### config.mk
export PLATFORM = ihp-sg13g2
export DESIGN_NAME = elevator_call_scheduler_flat
export DESIGN_NICKNAME = d
export VERILOG_FILES = /design/src/rtl/elevator_call_scheduler_if.sv /design/src/rtl/elevator_call_scheduler.sv /design/src/flat_wrapper.sv
export SDC_FILE = /design/constraint.sdc
export NUM_CORES = 1
export LEC_CHECK = 0
export ABC_AREA = 0
export BUFFER_PORTS_ARGS = -buffer_cell sg13g2_buf_4
export CAP_MARGIN = 20
export CORE_ASPECT_RATIO = 1.2
export CORE_UTILIZATION = 53
export CTS_CLUSTER_DIAMETER = 40
export DETAILED_ROUTE_END_ITERATION = 16
export MAX_ROUTING_LAYER = Metal4
export PLACE_DENSITY = 0.78
export SLEW_MARGIN = 15
export SYNTH_ARGS = -nofsm -noshare
export SYNTH_HDL_FRONTEND = slang
export SYNTH_SLANG_ARGS = --single-unit
### constraint.sdc
create_clock -name clk -period 1.3 [get_ports clk]
set_input_delay 0.195 -clock clk [delete_from_list [all_inputs] [get_ports clk]]
set_output_delay 0.195 -clock clk [all_outputs]
set_load 0.1 [all_outputs]
### src/rtl/elevator_call_scheduler_if.sv
// Call-button / elevator-FSM bundle for the call scheduler.
// The master drives the buttons and car status. The scheduler sits on the slave side.
interface elevator_call_scheduler_if #(
    parameter int NUM_FLOORS = 8
);
    logic [NUM_FLOORS-1:0] call_btn;
    logic [3:0]            current_floor;
    logic                  idle;
    logic [3:0]            requested_floor;
    logic [NUM_FLOORS-1:0] pending;
    logic                  dir_up;
    logic                  busy;

    modport master (
        output call_btn, current_floor, idle,
        input  requested_floor, pending, dir_up, busy
    );

    modport slave (
        input  call_btn, current_floor, idle,
        output requested_floor, pending, dir_up, busy
    );
endinterface

### src/rtl/elevator_call_scheduler.sv
// Call-button synchroniser/debouncer, pending-call latch and SCAN sweep scheduler
// that feeds requested_floor to the elevator FSM.
module elevator_call_scheduler #(
    parameter int NUM_FLOORS      = 8,
    parameter int DEBOUNCE_CYCLES = 100000
) (
    input  logic                     clk,
    input  logic                     rst_n,
    elevator_call_scheduler_if.slave bus
);
    localparam logic [31:0] TICK_LAST = 32'(DEBOUNCE_CYCLES - 1);
    localparam logic [3:0]  TOP_FLOOR = 4'(NUM_FLOORS - 1);
    localparam logic [3:0]  FLOOR_LIM = 4'(NUM_FLOORS);

    typedef enum logic [1:0] {HOLD, UP, DOWN} state_t;

    logic [31:0]           tick_cnt_reg;
    logic                  tick;
    logic [NUM_FLOORS-1:0] press;
    logic [NUM_FLOORS-1:0] pending_reg;
    logic [NUM_FLOORS-1:0] pending_next;
    state_t                state_reg;
    logic [3:0]            requested_floor_reg;
    logic                  dir_up_reg;
    logic                  busy_reg;

    assign tick = (tick_cnt_reg == TICK_LAST);

    always_ff @(posedge clk or negedge rst_n) begin
        if (!rst_n) begin
            tick_cnt_reg <= '0;
        end else begin
            tick_cnt_reg <= tick ? '0 : tick_cnt_reg + 32'd1;
        end
    end

    generate
        for (genvar gi = 0; gi < NUM_FLOORS; gi++) begin : g_btn
            logic [1:0] sync_reg;
            logic [1:0] sample_reg;
            logic       level_reg;

            always_ff @(posedge clk or negedge rst_n) begin
                if (!rst_n) begin
                    sync_reg   <= '0;
                    sample_reg <= '0;
                    level_reg  <= 1'b0;
                end else begin
                    sync_reg <= {sync_reg[0], bus.call_btn[gi]};
                    if (tick) begin
                        sample_reg <= {sample_reg[0], sync_reg[1]};
                    end
                    if (sample_reg == 2'b11) begin
                        level_reg <= 1'b1;
                    end else if (sample_reg == 2'b00) begin
                        level_reg <= 1'b0;
                    end
                end
            end

            // One-cycle event as the debounced level is about to rise.
            assign press[gi] = (sample_reg == 2'b11) && !level_reg;

            // Clearing at the idle floor overrides a simultaneous press.
            assign pending_next[gi] = (pending_reg[gi] | press[gi]) &
                                      ~(bus.idle && (bus.current_floor == 4'(gi)));
        end
    endgenerate

    logic       any_above;
    logic       any_below;
    logic [3:0] up_target;
    logic [3:0] down_target;
    logic [3:0] hold_floor;
    logic       go_up;
    logic       go_down;

    // Descending scan leaves the lowest hit in up_target; ascending scan leaves the highest in down_target.
    always_comb begin
        any_above   = 1'b0;
        any_below   = 1'b0;
        up_target   = '0;
        down_target = '0;
        for (int f = NUM_FLOORS - 1; f >= 0; f--) begin
            if (pending_reg[f] && (4'(f) >= bus.current_floor)) begin
                any_above = 1'b1;
                up_target = 4'(f);
            end
        end
        for (int f = 0; f < NUM_FLOORS; f++) begin
            if (pending_reg[f] && (4'(f) <= bus.current_floor)) begin
                any_below   = 1'b1;
                down_target = 4'(f);
            end
        end
    end

    assign hold_floor = (bus.current_floor >= FLOOR_LIM) ? TOP_FLOOR : bus.current_floor;

    // DOWN keeps sweeping down while it can; HOLD and UP prefer going up.
    always_comb begin
        go_up   = 1'b0;
        go_down = 1'b0;
        if (state_reg == DOWN) begin
            go_down = any_below;
            go_up   = !any_below && any_above;
        end else begin
            go_up   = any_above;
            go_down = !any_above && any_below;
        end
    end

    always_ff @(posedge clk or negedge rst_n) begin
        if (!rst_n) begin
            pending_reg         <= '0;
            state_reg           <= HOLD;
            requested_floor_reg <= '0;
            dir_up_reg          <= 1'b0;
            busy_reg            <= 1'b0;
        end else begin
            pending_reg <= pending_next;
            if (go_up) begin
                state_reg           <= UP;
                requested_floor_reg <= up_target;
                dir_up_reg          <= 1'b1;
                busy_reg            <= 1'b1;
            end else if (go_down) begin
                state_reg           <= DOWN;
                requested_floor_reg <= down_target;
                dir_up_reg          <= 1'b0;
                busy_reg            <= 1'b1;
            end else begin
                state_reg           <= HOLD;
                requested_floor_reg <= hold_floor;
                dir_up_reg          <= 1'b0;
                busy_reg            <= 1'b0;
            end
        end
    end

    assign bus.pending         = pending_reg;
    assign bus.requested_floor = requested_floor_reg;
    assign bus.dir_up          = dir_up_reg;
    assign bus.busy            = busy_reg;
endmodule

### src/flat_wrapper.sv
// flat-port wrapper written by rule: the top's interface ports become plain ports
module elevator_call_scheduler_flat 
#(
    parameter int NUM_FLOORS      = 8,
    parameter int DEBOUNCE_CYCLES = 100000
)
  (clk, rst_n, bus_call_btn, bus_current_floor, bus_idle, bus_requested_floor, bus_pending, bus_dir_up, bus_busy);
  elevator_call_scheduler_if #(.NUM_FLOORS(NUM_FLOORS)) bus_i ();
  input  logic clk;
  input  logic rst_n;
  input wire logic [$bits(bus_i.call_btn)-1:0] bus_call_btn;
  input wire logic [$bits(bus_i.current_floor)-1:0] bus_current_floor;
  input wire logic [$bits(bus_i.idle)-1:0] bus_idle;
  output wire logic [$bits(bus_i.requested_floor)-1:0] bus_requested_floor;
  output wire logic [$bits(bus_i.pending)-1:0] bus_pending;
  output wire logic [$bits(bus_i.dir_up)-1:0] bus_dir_up;
  output wire logic [$bits(bus_i.busy)-1:0] bus_busy;
  assign bus_i.call_btn = bus_call_btn;
  assign bus_i.current_floor = bus_current_floor;
  assign bus_i.idle = bus_idle;
  assign bus_requested_floor = bus_i.requested_floor;
  assign bus_pending = bus_i.pending;
  assign bus_dir_up = bus_i.dir_up;
  assign bus_busy = bus_i.busy;
  elevator_call_scheduler #(.NUM_FLOORS(NUM_FLOORS), .DEBOUNCE_CYCLES(DEBOUNCE_CYCLES)) u_core (.clk(clk), .rst_n(rst_n), .bus(bus_i));
endmodule
Yosys cells after proc, flatten, opt, wreduce, memory -nomap -nowiden
Index checks and enable logic that the tools add are counted. Widths: inputs -> output; s select.

Register bits after elaboration: 88. Input bits: 15. Word-level logic and storage cells: 206.

Add/subtract/negate cells: 1. $lt $le $gt $ge: 16. Equality and inequality tests: 17. Muxes and demuxes: 58. Bitwise logic cells: 24. Reductions and logical operators: 60.

Operators with widths (count): $mux 1 (38); $mux 3 (12); $logic_and 1x1->1 (33); $add 32x1->32 const B (1); $eq 32x17->1 const B (1); $mux 32 (1); $eq 2x2->1 const B (9); $eq 4x3->1 const B (4); $ge 3x4->1 const A (4); $le 3x4->1 const A (4); $logic_not 2->1 (8); $reduce_bool 2->1 (8); $mux 4 (3); $logic_not 1->1 (10); $and 1x1->1 (8); $eq 4x2->1 const B (2); $ge 1x4->1 const A (2); $ge 2x4->1 const A (2); $le 2x4->1 const A (2); $mux 2 (4); $not 1->1 (8); $or 1x1->1 (8); $eq 4x1->1 const B (1); $ge 4x4->1 const B (1); 2 further kinds (2).

Depth between registers and ports, before layout
Gate-level depths: netlist of run 1.

Word-level depth: 15. Depth in mapped cells: 8.

Worst setup path before layout of run 1
No wires, ideal clock.

Path kind: register to register. From: register u_core.tick_cnt_reg[0]. To: register u_core.tick_cnt_reg[31]. Library setup time: 0.122 ns. Data arrival time: 1.316 ns. Required time: 1.178 ns. Setup slack: -0.138 ns. Stages on the path, launching flop included: 7. Path buffers: 0. Cells stage by stage: dfrbpq_1 nand4_1 nor4_1 nand4_1 nor4_2 nand4_1 xnor2_1.

Word-level cells in the longest chain between the ends: 2. Elaborated cells between the ends (all ways): 3. Classes of those cells: add/sub (1); eq/ne (1); mux (1).

RTL lines: start: declaration (line elevator_call_scheduler.sv:17) `logic [31:0] tick_cnt_reg;`; start signal: assignment (line elevator_call_scheduler.sv:33) `tick_cnt_reg <= tick ? '0 : tick_cnt_reg + 32'd1;`; $add 32x1->32 or $eq 32x17->1 (tied branches) (line elevator_call_scheduler.sv:33, elevator_call_scheduler.sv:27); $mux 32 * (line elevator_call_scheduler.sv:33).

Mark *: on every way between the ends. The rest lies on a longest branch, timed or not. A chain may end at the register's enable or synchronous reset.

Final worst setup path of run 1
From: register u_core.tick_cnt_reg[0]. To: register u_core.tick_cnt_reg[28].

The elaborated chain is that of the path after synthesis.

==> results of run 1 <==
[how the worst max path moves through the flow]
stage	from	to	slack, ns	cells after the start
floorplan	u_core.tick_cnt_reg[3]	u_core.tick_cnt_reg[31]	-0.1	6
global placement	u_core.tick_cnt_reg[24]	u_core.g_btn[1].sample_reg[0]	-0.0009	6
detailed placement	u_core.tick_cnt_reg[24]	u_core.g_btn[6].sample_reg[1]	-0.02	6
CTS	u_core.tick_cnt_reg[3]	u_core.tick_cnt_reg[28]	-0.01	7
global route	u_core.tick_cnt_reg[15]	u_core.tick_cnt_reg[28]	-0.13	7
finish	u_core.tick_cnt_reg[0]	u_core.tick_cnt_reg[28]	-0.03	7
[repair_timing]
item	in CTS	in global routing
gates resized for setup	2	21
pin swaps	1	12
endpoints found under the hold margin	8	0
setup buffers	2	5
hold buffers	8	0
setup endpoints to repair	17	29
[cells in the mapped netlist]
cell type,count
a21o_1,5
a21oi_1,26
a221oi_1,4
a22oi_1,4
and2_1,4
and4_1,2
buf_1,8
buf_2,1
dfrbpq_1,86
inv_1,15
mux2_1,16
nand2_1,22
nand2b_1,4
nand3_1,9
nand3b_1,3
nand4_1,8
nor2_1,46
nor2b_1,12
nor3_1,10
nor4_1,9
nor4_2,2
o21ai_1,16
or2_1,4
or3_1,5
tielo,1
xnor2_1,24
xor2_1,7
[per-stage QoR]
stage | utilization | hold slack (ns) | setup slack (ns) | cells
2_1_floorplan | - | 0.184 | -0.0968 | 353
3_5_place_dp | 0.617 | 0.184 | -0.0158 | 434
6_report | 0.677 | 0.0267 | -0.0254 | 477
4_1_cts | 0.667 | 0.0164 | -0.0122 | 474
3_3_place_gp | 0.617 | 0.184 | -0.000889 | 434
5_1_grt | 0.677 | 0.00836 | -0.129 | 477
[routing by layer]
layer / global-route usage / routed length [um] / up-vias
Metal4: 0 / 545 / 0
Metal3: 0.0952 / 4080 / 96
Metal5: - / 0 / -
Metal1: - / - / 1526
Metal2: 0.192 / 6060 / 1265
[placed cells by master (no fill, tap or decap), types with 4 or more instances in the layout]
cell            n
nor3_1          9
dfrbpq_2        5
buf_8          20
dlygate4sd3_1   8
nand3_1         9
xnor2_1        24
a22oi_1         4
a221oi_1        4
or3_1           5
nand2_1        19
nand2b_1        4
mux2_1         16
xor2_1          7
buf_4          28
nand4_1         8
o21ai_1        16
nor4_1          5
a21oi_1        26
nor2_1         43
buf_2           9
inv_1          25
dfrbpq_1       81
nor2b_1        11
nor4_2          6
buf_1          58
or2_1           4
a21o_1          5
[cell type report]
class | count | area [um2]
flip-flops and latches | 86 | 4220
fillers | 555 | 4060
multi-input cells | 242 | 2610
repair buffers | 103 | 1100
clock buffers | 20 | 414
inverters | 15 | 81.6
clock inverters | 10 | 54.4
tie cells | 1 | 7.26
[where the power goes]
| part | total (mW) | switching [mW] | internal, mW |
|---|---|---|---|
| Sequential | 3.80 | 0.0672 | 3.74 |
| Combinational | 0.934 | 0.641 | 0.293 |
| Clock | 1.64 | 0.667 | 0.976 |
[worst reg2reg max path: cells and delay by family, from the launching register on]
family                 cells  stage delay, ns
XOR/XNOR                   1            0.08
flip-flops                 1            0.19
AND/OR/NAND/NOR            4            0.74
buffers and inverters      2            0.21
[kinds of logic (layout without fill, tap and decap cells)]
logic type	count (synthesis)	after routing
AOI/OAI and AO/OA	55	55
DFF	86	86
xor gates and xnor gates	31	31
other	1	1
muxes	16	16
buffers and inverters	24	148
and+or+nand+nor	140	140
==> results.py, run 1 <==
metrics = {
    "synthesis": {
        "synth-seq-area-share": 0.611,
        "synth-xor-area-share": 0.0652,
        "synth.area.top_cells": "dfrbpq_1, xnor2_1, nor2_1",
        "muxShareOfSynthArea": 0.0421,
        "yosys_warnings": 1,
        "syn_avg_cell_area_um2": 19.5,
        "yosysTopAreaCellShare": 0.611,
        "syn_area_um2": 6900,
        "ys_seq_elements": 86,
        "synth_comb_area_leader": "simple AND/OR/NAND/NOR gates",
        "synth-compound-area-share": 0.0791,
        "syn-instance-count": 353,
        "synthSimpleGateAreaFrac": 0.180,
        "syn_nets": 368,
        "yosysTopAreaCell": "dfrbpq_1",
        "ys_types": 27,
    },
    "power_and_ir_drop": {
        "p_per_area_nw_per_um2": 752,
        "leakagePower_nw": 314,
        "irDropWorstVdd_v": 0.00533,
        "power.total_mw": 6.38,
    },
    "worst_setup_path": {
        "path_cells": "nand4_1, nor4_2, nand4_1, nor4_2, buf_2, buf_2, xor2_1",
        "cp_max_fo": 3,
        "reg2reg_to": "u_core.tick_cnt_reg[28]",
        "cp-start-kind": "flip-flop",
        "crit_family": "simple AND/OR/NAND/NOR gates",
        "rrSetupSlack_ns": -0.03,
        "required_ns": 1.51,
        "critPathMaxStageDelay_ns": 0.22,
        "slowest_stage": "nor4_2",
        "rr_worst_depth": 7,
        "end_kind": "flip-flop",
        "rr_startpoint": "u_core.tick_cnt_reg[0]",
        "path_class": "reg -> reg",
        "crit_buf_inv": 2,
        "arrival_ns": 1.54,
    },
    "timing": {
        "clock.fmax_ghz": 0.754,
        "fanout_violations": 1,
        "fin_crit_ns": 1.33,
        "setup_ws_ns": -0.0254,
        "tightest_slew_ns": 0.242,
        "setup_viol": 3,
        "fin_crit_sh": 1.02,
        "max-slew-margin-rel": 0.903,
        "final-hold-violation-count": 0,
        "finalClockSkew_ns": 0.00462,
        "drv_slew": 0,
        "finalSetupTns_ns": -0.0508,
        "rsz0062_at_grt": "true",
    },
    "global_routing": {
        "grt_pass1_vias": 2908,
        "antenna_found_initial": 0,
        "grt_pass1_wl_um": 17700,
        "overflow": 0,
        "track_usage": 0.0958,
        "grt_max_degree": 17,
    },
    "place": {
        "portBuffers": 27,
        "placed_cell_area_um2": 7740,
        "hpwl_um": 7990,
        "globalplace.congestion": 0.587,
    },
    "floorplan": {
        "coreArea_um2": 12500,
        "taps": 0,
        "io_pins": 29,
        "dieArea_um2": 22300,
        "dieWidth_um": 139,
        "chipHeight_um": 160,
        "start_util": 0.550,
        "rows": 32,
    },
    "finish": {
        "fin_nets": 481,
        "drive_gt1_frac": 0.164,
        "finalInstanceArea_um2": 8490,
        "area_delta_synth_final_pct": 23.0,
        "diodes": 0,
        "largest_reg_flops": 32,
    },
    "drt": {
        "wl_um": 10700,
        "wl_per_cell_um": 22.4,
        "drc_errors": 0,
        "drt_iter0_markers": 220,
        "num_vias": 2887,
        "ant_nets": 0,
        "first_pass_iters": 4,
        "routed_via_density": 6.05,
    },
    "cts": {
        "clk_latency_ns": 0.33,
        "cts_tree": "built",
        "htree_num_levels": 4,
        "clockBufferDepth": 2,
        "cts_inserted_buffers": 17,
        "clockRootBuffer": "buf_4",
        "cts.reportedPaths.clkPinSlew_ns": 0.04,
        "clock_sinks": 86,
    },
    "run_status": {
        "outcome": "finished with violations",
        "violations": "max-fanout violations, negative setup slack",
    },
    "worst_hold_path": {
        "hold_path_class": "in -> reg",
        "holdPathEnd": "u_core.bus.pending[6]",
        "hold-path-cell-count": 2,
        "hold_path_startpoint": "bus_idle",
    },
    "job": {
        "drv_cap": 0,
    },
}
Power figures use the tool's default switching activity.
==> run 2: changes to the inputs <==
--- a/config.mk
+++ b/config.mk
@@ -14,6 +14,7 @@
 export DETAILED_ROUTE_END_ITERATION = 16
 export MAX_ROUTING_LAYER = Metal4
 export PLACE_DENSITY = 0.78
+export RECOVER_POWER = 50
 export SLEW_MARGIN = 15
 export SYNTH_ARGS = -nofsm -noshare
 export SYNTH_HDL_FRONTEND = slang
==> results.py, run 2 (synthesized netlist as in run 1, its figures left out) <==
metrics = {
    "run_status": {
        "outcome": "finished with violations",
        "violations": "max-fanout violations, negative setup slack",
    },
    "global_routing": {
        "overflow": 0,
        "grt_max_degree": 17,
        "antenna_found_initial": 0,
        "grt_pass1_wl_um": 17700,
        "track_usage": 0.0958,
        "grt_pass1_vias": 2908,
    },
    "power_and_ir_drop": {
        "irDropWorstVdd_v": 0.00532,
        "p_per_area_nw_per_um2": 754,
        "leakagePower_nw": 314,
        "power.total_mw": 6.38,
    },
    "timing": {
        "finalClockSkew_ns": 0.00458,
        "tightest_slew_ns": 0.234,
        "rsz0062_at_grt": "true",
        "fin_crit_ns": 1.33,
        "max-slew-margin-rel": 0.907,
        "clock.fmax_ghz": 0.755,
        "drv_slew": 0,
        "final-hold-violation-count": 0,
        "setup_viol": 3,
        "setup_ws_ns": -0.0253,
        "finalSetupTns_ns": -0.0518,
        "fanout_violations": 1,
        "fin_crit_sh": 1.02,
    },
    "worst_setup_path": {
        "arrival_ns": 1.54,
        "required_ns": 1.51,
        "cp_max_fo": 3,
        "path_class": "reg -> reg",
        "critPathMaxStageDelay_ns": 0.22,
        "cp-start-kind": "flip-flop",
        "slowest_stage": "nor4_2",
        "crit_family": "simple AND/OR/NAND/NOR gates",
        "end_kind": "flip-flop",
        "path_cells": "nand4_1, nor4_2, nand4_1, nor4_2, buf_2, buf_2, xor2_1",
        "crit_buf_inv": 2,
    },
    "place": {
        "placed_cell_area_um2": 7740,
        "globalplace.congestion": 0.587,
        "portBuffers": 27,
        "pre_cts_ws_ns": -0.0158,
        "hpwl_um": 7990,
    },
    "finish": {
        "final_common_cell": "dfrbpq_1",
        "layout_common_cells": "dfrbpq_1, buf_1, nor2_1, a21oi_1, inv_1",
        "drive_gt1_frac": 0.138,
        "area_delta_synth_final_pct": 22.6,
        "finalInstanceArea_um2": 8460,
        "diodes": 0,
        "largest_reg_flops": 32,
        "fin_nets": 481,
    },
    "floorplan": {
        "dieWidth_um": 139,
        "taps": 0,
        "rows": 32,
        "start_util": 0.550,
        "chipHeight_um": 160,
        "dieArea_um2": 22300,
        "coreArea_um2": 12500,
        "io_pins": 29,
    },
    "cts": {
        "clk_latency_ns": 0.33,
        "htree_num_levels": 4,
        "clockBufferDepth": 2,
        "clockRootBuffer": "buf_4",
        "clock_sinks": 86,
        "cts.reportedPaths.clkPinSlew_ns": 0.04,
        "cts_tree": "built",
        "cts_inserted_buffers": 17,
    },
    "drt": {
        "routed_via_density": 6.09,
        "first_pass_iters": 4,
        "drt_iter0_markers": 246,
        "wl_um": 10700,
        "num_vias": 2904,
        "ant_nets": 0,
        "wl_per_cell_um": 22.5,
        "drc_errors": 0,
    },
    "worst_hold_path": {
        "hold_path_class": "in -> reg",
    },
    "job": {
        "drv_cap": 0,
    },
}
[run 2: cell count changes in the layout (fill, tap and decap cells not counted), sizes merged]
| cell | delta |
|---|---|
| buf | -8 |
| dlygate4sd2 | +8 |
[run 2: path summary, 6_finish.rpt]
| kind | slack [ns] | start | endpoint | depth (start not counted) |
|---|---|---|---|---|
| min | 0.02 | bus_idle | u_core.bus.pending[6] | 2 |
| max reg2reg | -0.03 | u_core.tick_cnt_reg[0] | u_core.tick_cnt_reg[28] | 7 |
| max in group asynchronous | 0.60 | rst_n | u_core.g_btn[5].sync_reg[1] | 4 |
| max | -0.03 | u_core.tick_cnt_reg[0] | u_core.tick_cnt_reg[28] | 7 |
| min reg2reg | 0.19 | u_core.g_btn[5].sync_reg[0] | u_core.g_btn[5].sync_reg[1] | 0 |
| min in group asynchronous | 0.12 | rst_n | u_core.tick_cnt_reg[12] | 1 |
[run 2: metrics by stage]
stage               utilization  hold slack [ns]  cells
detailed placement        0.617            0.184    434
global placement          0.617            0.184    434
CTS                       0.667           0.0164    474
floorplan                     -            0.184    353
global route              0.674          0.00836    477
finish                    0.674           0.0249    477
[run 2: final cells by class]
class                      count  area, um2
timing repair buffer         103       1070
fill                         557       4080
clock buffer                  20        414
tie                            1       7.26
sequential                    86       4220
multi-input combinational    242       2610
clock inverter                10       54.4
inverter                      15       81.6
[run 2: power breakdown]
| part | switching [mW] | internal [mW] |
|---|---|---|
| registers | 0.0677 | 3.74 |
| clock network | 0.669 | 0.976 |
| logic | 0.639 | 0.287 |
| total | 1.38 | 5.00 |
[run 2: worst reg2reg max path: cells and delay by family, from the launching register on]
family                 cells  stage delay (ns)
XOR/XNOR                   1             0.08
buffers and inverters      2             0.21
flip-flops                 1             0.19
AND/OR/NAND/NOR            4             0.74
[run 2: metal layers]
layer   vias up  GRT usage  routed length, um
Metal1     1527          -                  -
Metal2     1277      0.192               6090
Metal3      100     0.0952               4100
Metal4        0          0                522
Metal5        -          -                  0
[run 2: repair_timing]
| action | 4_1_cts | 5_1_grt |
|---|---|---|
| resized for setup | 2 | 21 |
| setup buffers | 2 | 5 |
| endpoints found under the hold margin | 8 | 0 |
| hold buffers | 8 | 0 |
| pin swaps | 1 | 12 |
| endpoints found under the setup margin | 17 | 29 |
==> run 3: changes to the inputs <==
==> constraint.sdc (replaced) <==
create_clock -name clk -period 1.1 [get_ports clk]
set_input_delay 0.165 -clock clk [delete_from_list [all_inputs] [get_ports clk]]
set_output_delay 0.165 -clock clk [all_outputs]
set_load 0.1 [all_outputs]
==> results.py, run 3 (synthesized netlist as in run 1, its figures left out) <==
metrics = {
    "finish": {
        "finalInstanceArea_um2": 9140,
        "post-route-util": 0.729,
        "fin_nets": 549,
        "largest_reg_flops": 32,
        "area_delta_synth_final_pct": 32.5,
        "diodes": 0,
        "layout_common_cells": "buf_1, dfrbpq_1, nor2_1",
        "fill_cells": 499,
        "final_common_cell": "buf_1",
        "drive_gt1_frac": 0.190,
    },
    "timing": {
        "fin_crit_sh": 1.27,
        "finalSetupTns_ns": -7.15,
        "clock.fmax_ghz": 0.719,
        "fanout_violations": 1,
        "max-slew-margin-rel": 0.906,
        "setup_ws_ns": -0.292,
        "setup_viol": 40,
        "fin_crit_ns": 1.39,
        "tightest_slew_ns": 0.236,
        "finalClockSkew_ns": 0.00403,
        "rsz0062_at_grt": "true",
        "drv_slew": 0,
        "final-hold-violation-count": 0,
    },
    "worst_hold_path": {
        "hold_path_class": "in -> reg",
    },
    "power_and_ir_drop": {
        "power.total_mw": 7.75,
        "irDropWorstVdd_v": 0.00766,
        "p_per_area_nw_per_um2": 848,
        "leakagePower_nw": 287,
    },
    "worst_setup_path": {
        "crit_family": "simple AND/OR/NAND/NOR gates",
        "required_ns": 1.32,
        "path_cells": "nand4_1, buf_2, nor4_2, nand4_1, buf_2, nor2_2, buf_2, xor2_1",
        "cp_max_fo": 3,
        "path_class": "reg -> reg",
        "end_kind": "flip-flop",
        "slowest_stage": "nand4_1",
        "cpMostUsedCell": "buf_2",
        "cp-start-kind": "flip-flop",
        "crit_buf_inv": 3,
        "critPathMaxStageDelay_ns": 0.25,
        "arrival_ns": 1.61,
        "rrSetupSlack_ns": -0.29,
    },
    "drt": {
        "routed_via_density": 5.97,
        "wl_metal4_um": 740,
        "wl_um": 12600,
        "wl_per_cell_um": 23.0,
        "metal3WireLength_um": 4710,
        "num_vias": 3265,
        "first_pass_iters": 4,
        "ant_nets": 0,
        "wl_metal2_um": 7150,
        "drt_iter0_markers": 236,
        "drc_errors": 0,
    },
    "cts": {
        "clockRootBuffer": "buf_4",
        "htree_num_levels": 4,
        "cts_inserted_buffers": 17,
        "clockBufferDepth": 2,
        "cts.reportedPaths.clkPinSlew_ns": 0.04,
        "clock_sinks": 86,
        "cts_tree": "built",
        "clk_latency_ns": 0.34,
    },
    "global_routing": {
        "grt_pass1_wl_um": 20000,
        "grt_pass1_vias": 3153,
        "grt_max_degree": 17,
        "overflow": 0,
        "track_usage": 0.108,
        "antenna_found_initial": 0,
    },
    "floorplan": {
        "rows": 32,
        "start_util": 0.550,
        "io_pins": 29,
        "dieArea_um2": 22300,
        "chipHeight_um": 160,
        "taps": 0,
        "dieWidth_um": 139,
        "coreArea_um2": 12500,
    },
    "place": {
        "portBuffers": 27,
        "globalplace.congestion": 0.575,
        "placed_cell_area_um2": 8210,
        "hpwl_um": 8550,
        "pre_cts_ws_ns": -0.242,
    },
    "run_status": {
        "violations": "max-fanout violations, negative setup slack",
        "outcome": "finished with violations",
    },
    "job": {
        "drv_cap": 0,
    },
}
==> run 3: final cells by class <==
class                      instances  area, um2  area share
clock buffer                      22        428      0.0468
inverter                          15       87.1     0.00953
multi-input combinational        242       2670       0.292
sequential                        86       4240       0.464
timing repair buffer             171       1650       0.181
clock inverter                    10       54.4     0.00595
tie                                1       7.26    0.000794
==> run 3: timing repair <==
action	4_1_cts	5_1_grt
pin swaps	14	17
endpoints found under the hold margin	9	0
hold buffers	9	0
gates cloned	0	0
gates resized for setup	20	22
setup endpoints to repair	41	46
setup buffers	9	10
==> run 3: metrics by stage <==
step           cells  hold slack (ns)
2_1_floorplan    353            0.184
3_3_place_gp     488            0.185
3_5_place_dp     488            0.184
4_1_cts          537           0.0362
5_1_grt          547            0.168
6_report         547            0.165
==> run 3: layer usage <==
| metal | global-route usage | up-vias | part of all wire |
|---|---|---|---|
| Metal5 | - | - | 0 |
| Metal4 | 0.00394 | 0 | 0.059 |
| Metal3 | 0.102 | 120 | 0.37 |
| Metal1 | - | 1671 | - |
| Metal2 | 0.222 | 1474 | 0.57 |
==> run 3: worst paths after layout <==
path | end | cells past startpoint | startpoint
worst max-delay path | u_core.tick_cnt_reg[17] | 8 | u_core.tick_cnt_reg[3]
worst min-delay path | u_core.bus.pending[3] | 3 | bus_current_floor[1]
worst max register to register | u_core.tick_cnt_reg[17] | 8 | u_core.tick_cnt_reg[3]
worst min register to register | u_core.g_btn[1].sync_reg[1] | 0 | u_core.g_btn[1].sync_reg[0]
max in group asynchronous | u_core.g_btn[4].sample_reg[0] | 3 | rst_n
min in group asynchronous | u_core.tick_cnt_reg[10] | 1 | rst_n
==> run 3: worst min-delay path, cell delays in order <==
cell,delay [ns]
buf_4,0.10
buf_1,0.13
a21oi_1,0.07
==> run 3: power by group <==
part	internal [mW]	switching, mW	total [mW]
clock	1.17	0.825	2.00
sequential	4.42	0.0726	4.50
combinational	0.434	0.818	1.25
total	6.03	1.71	7.75
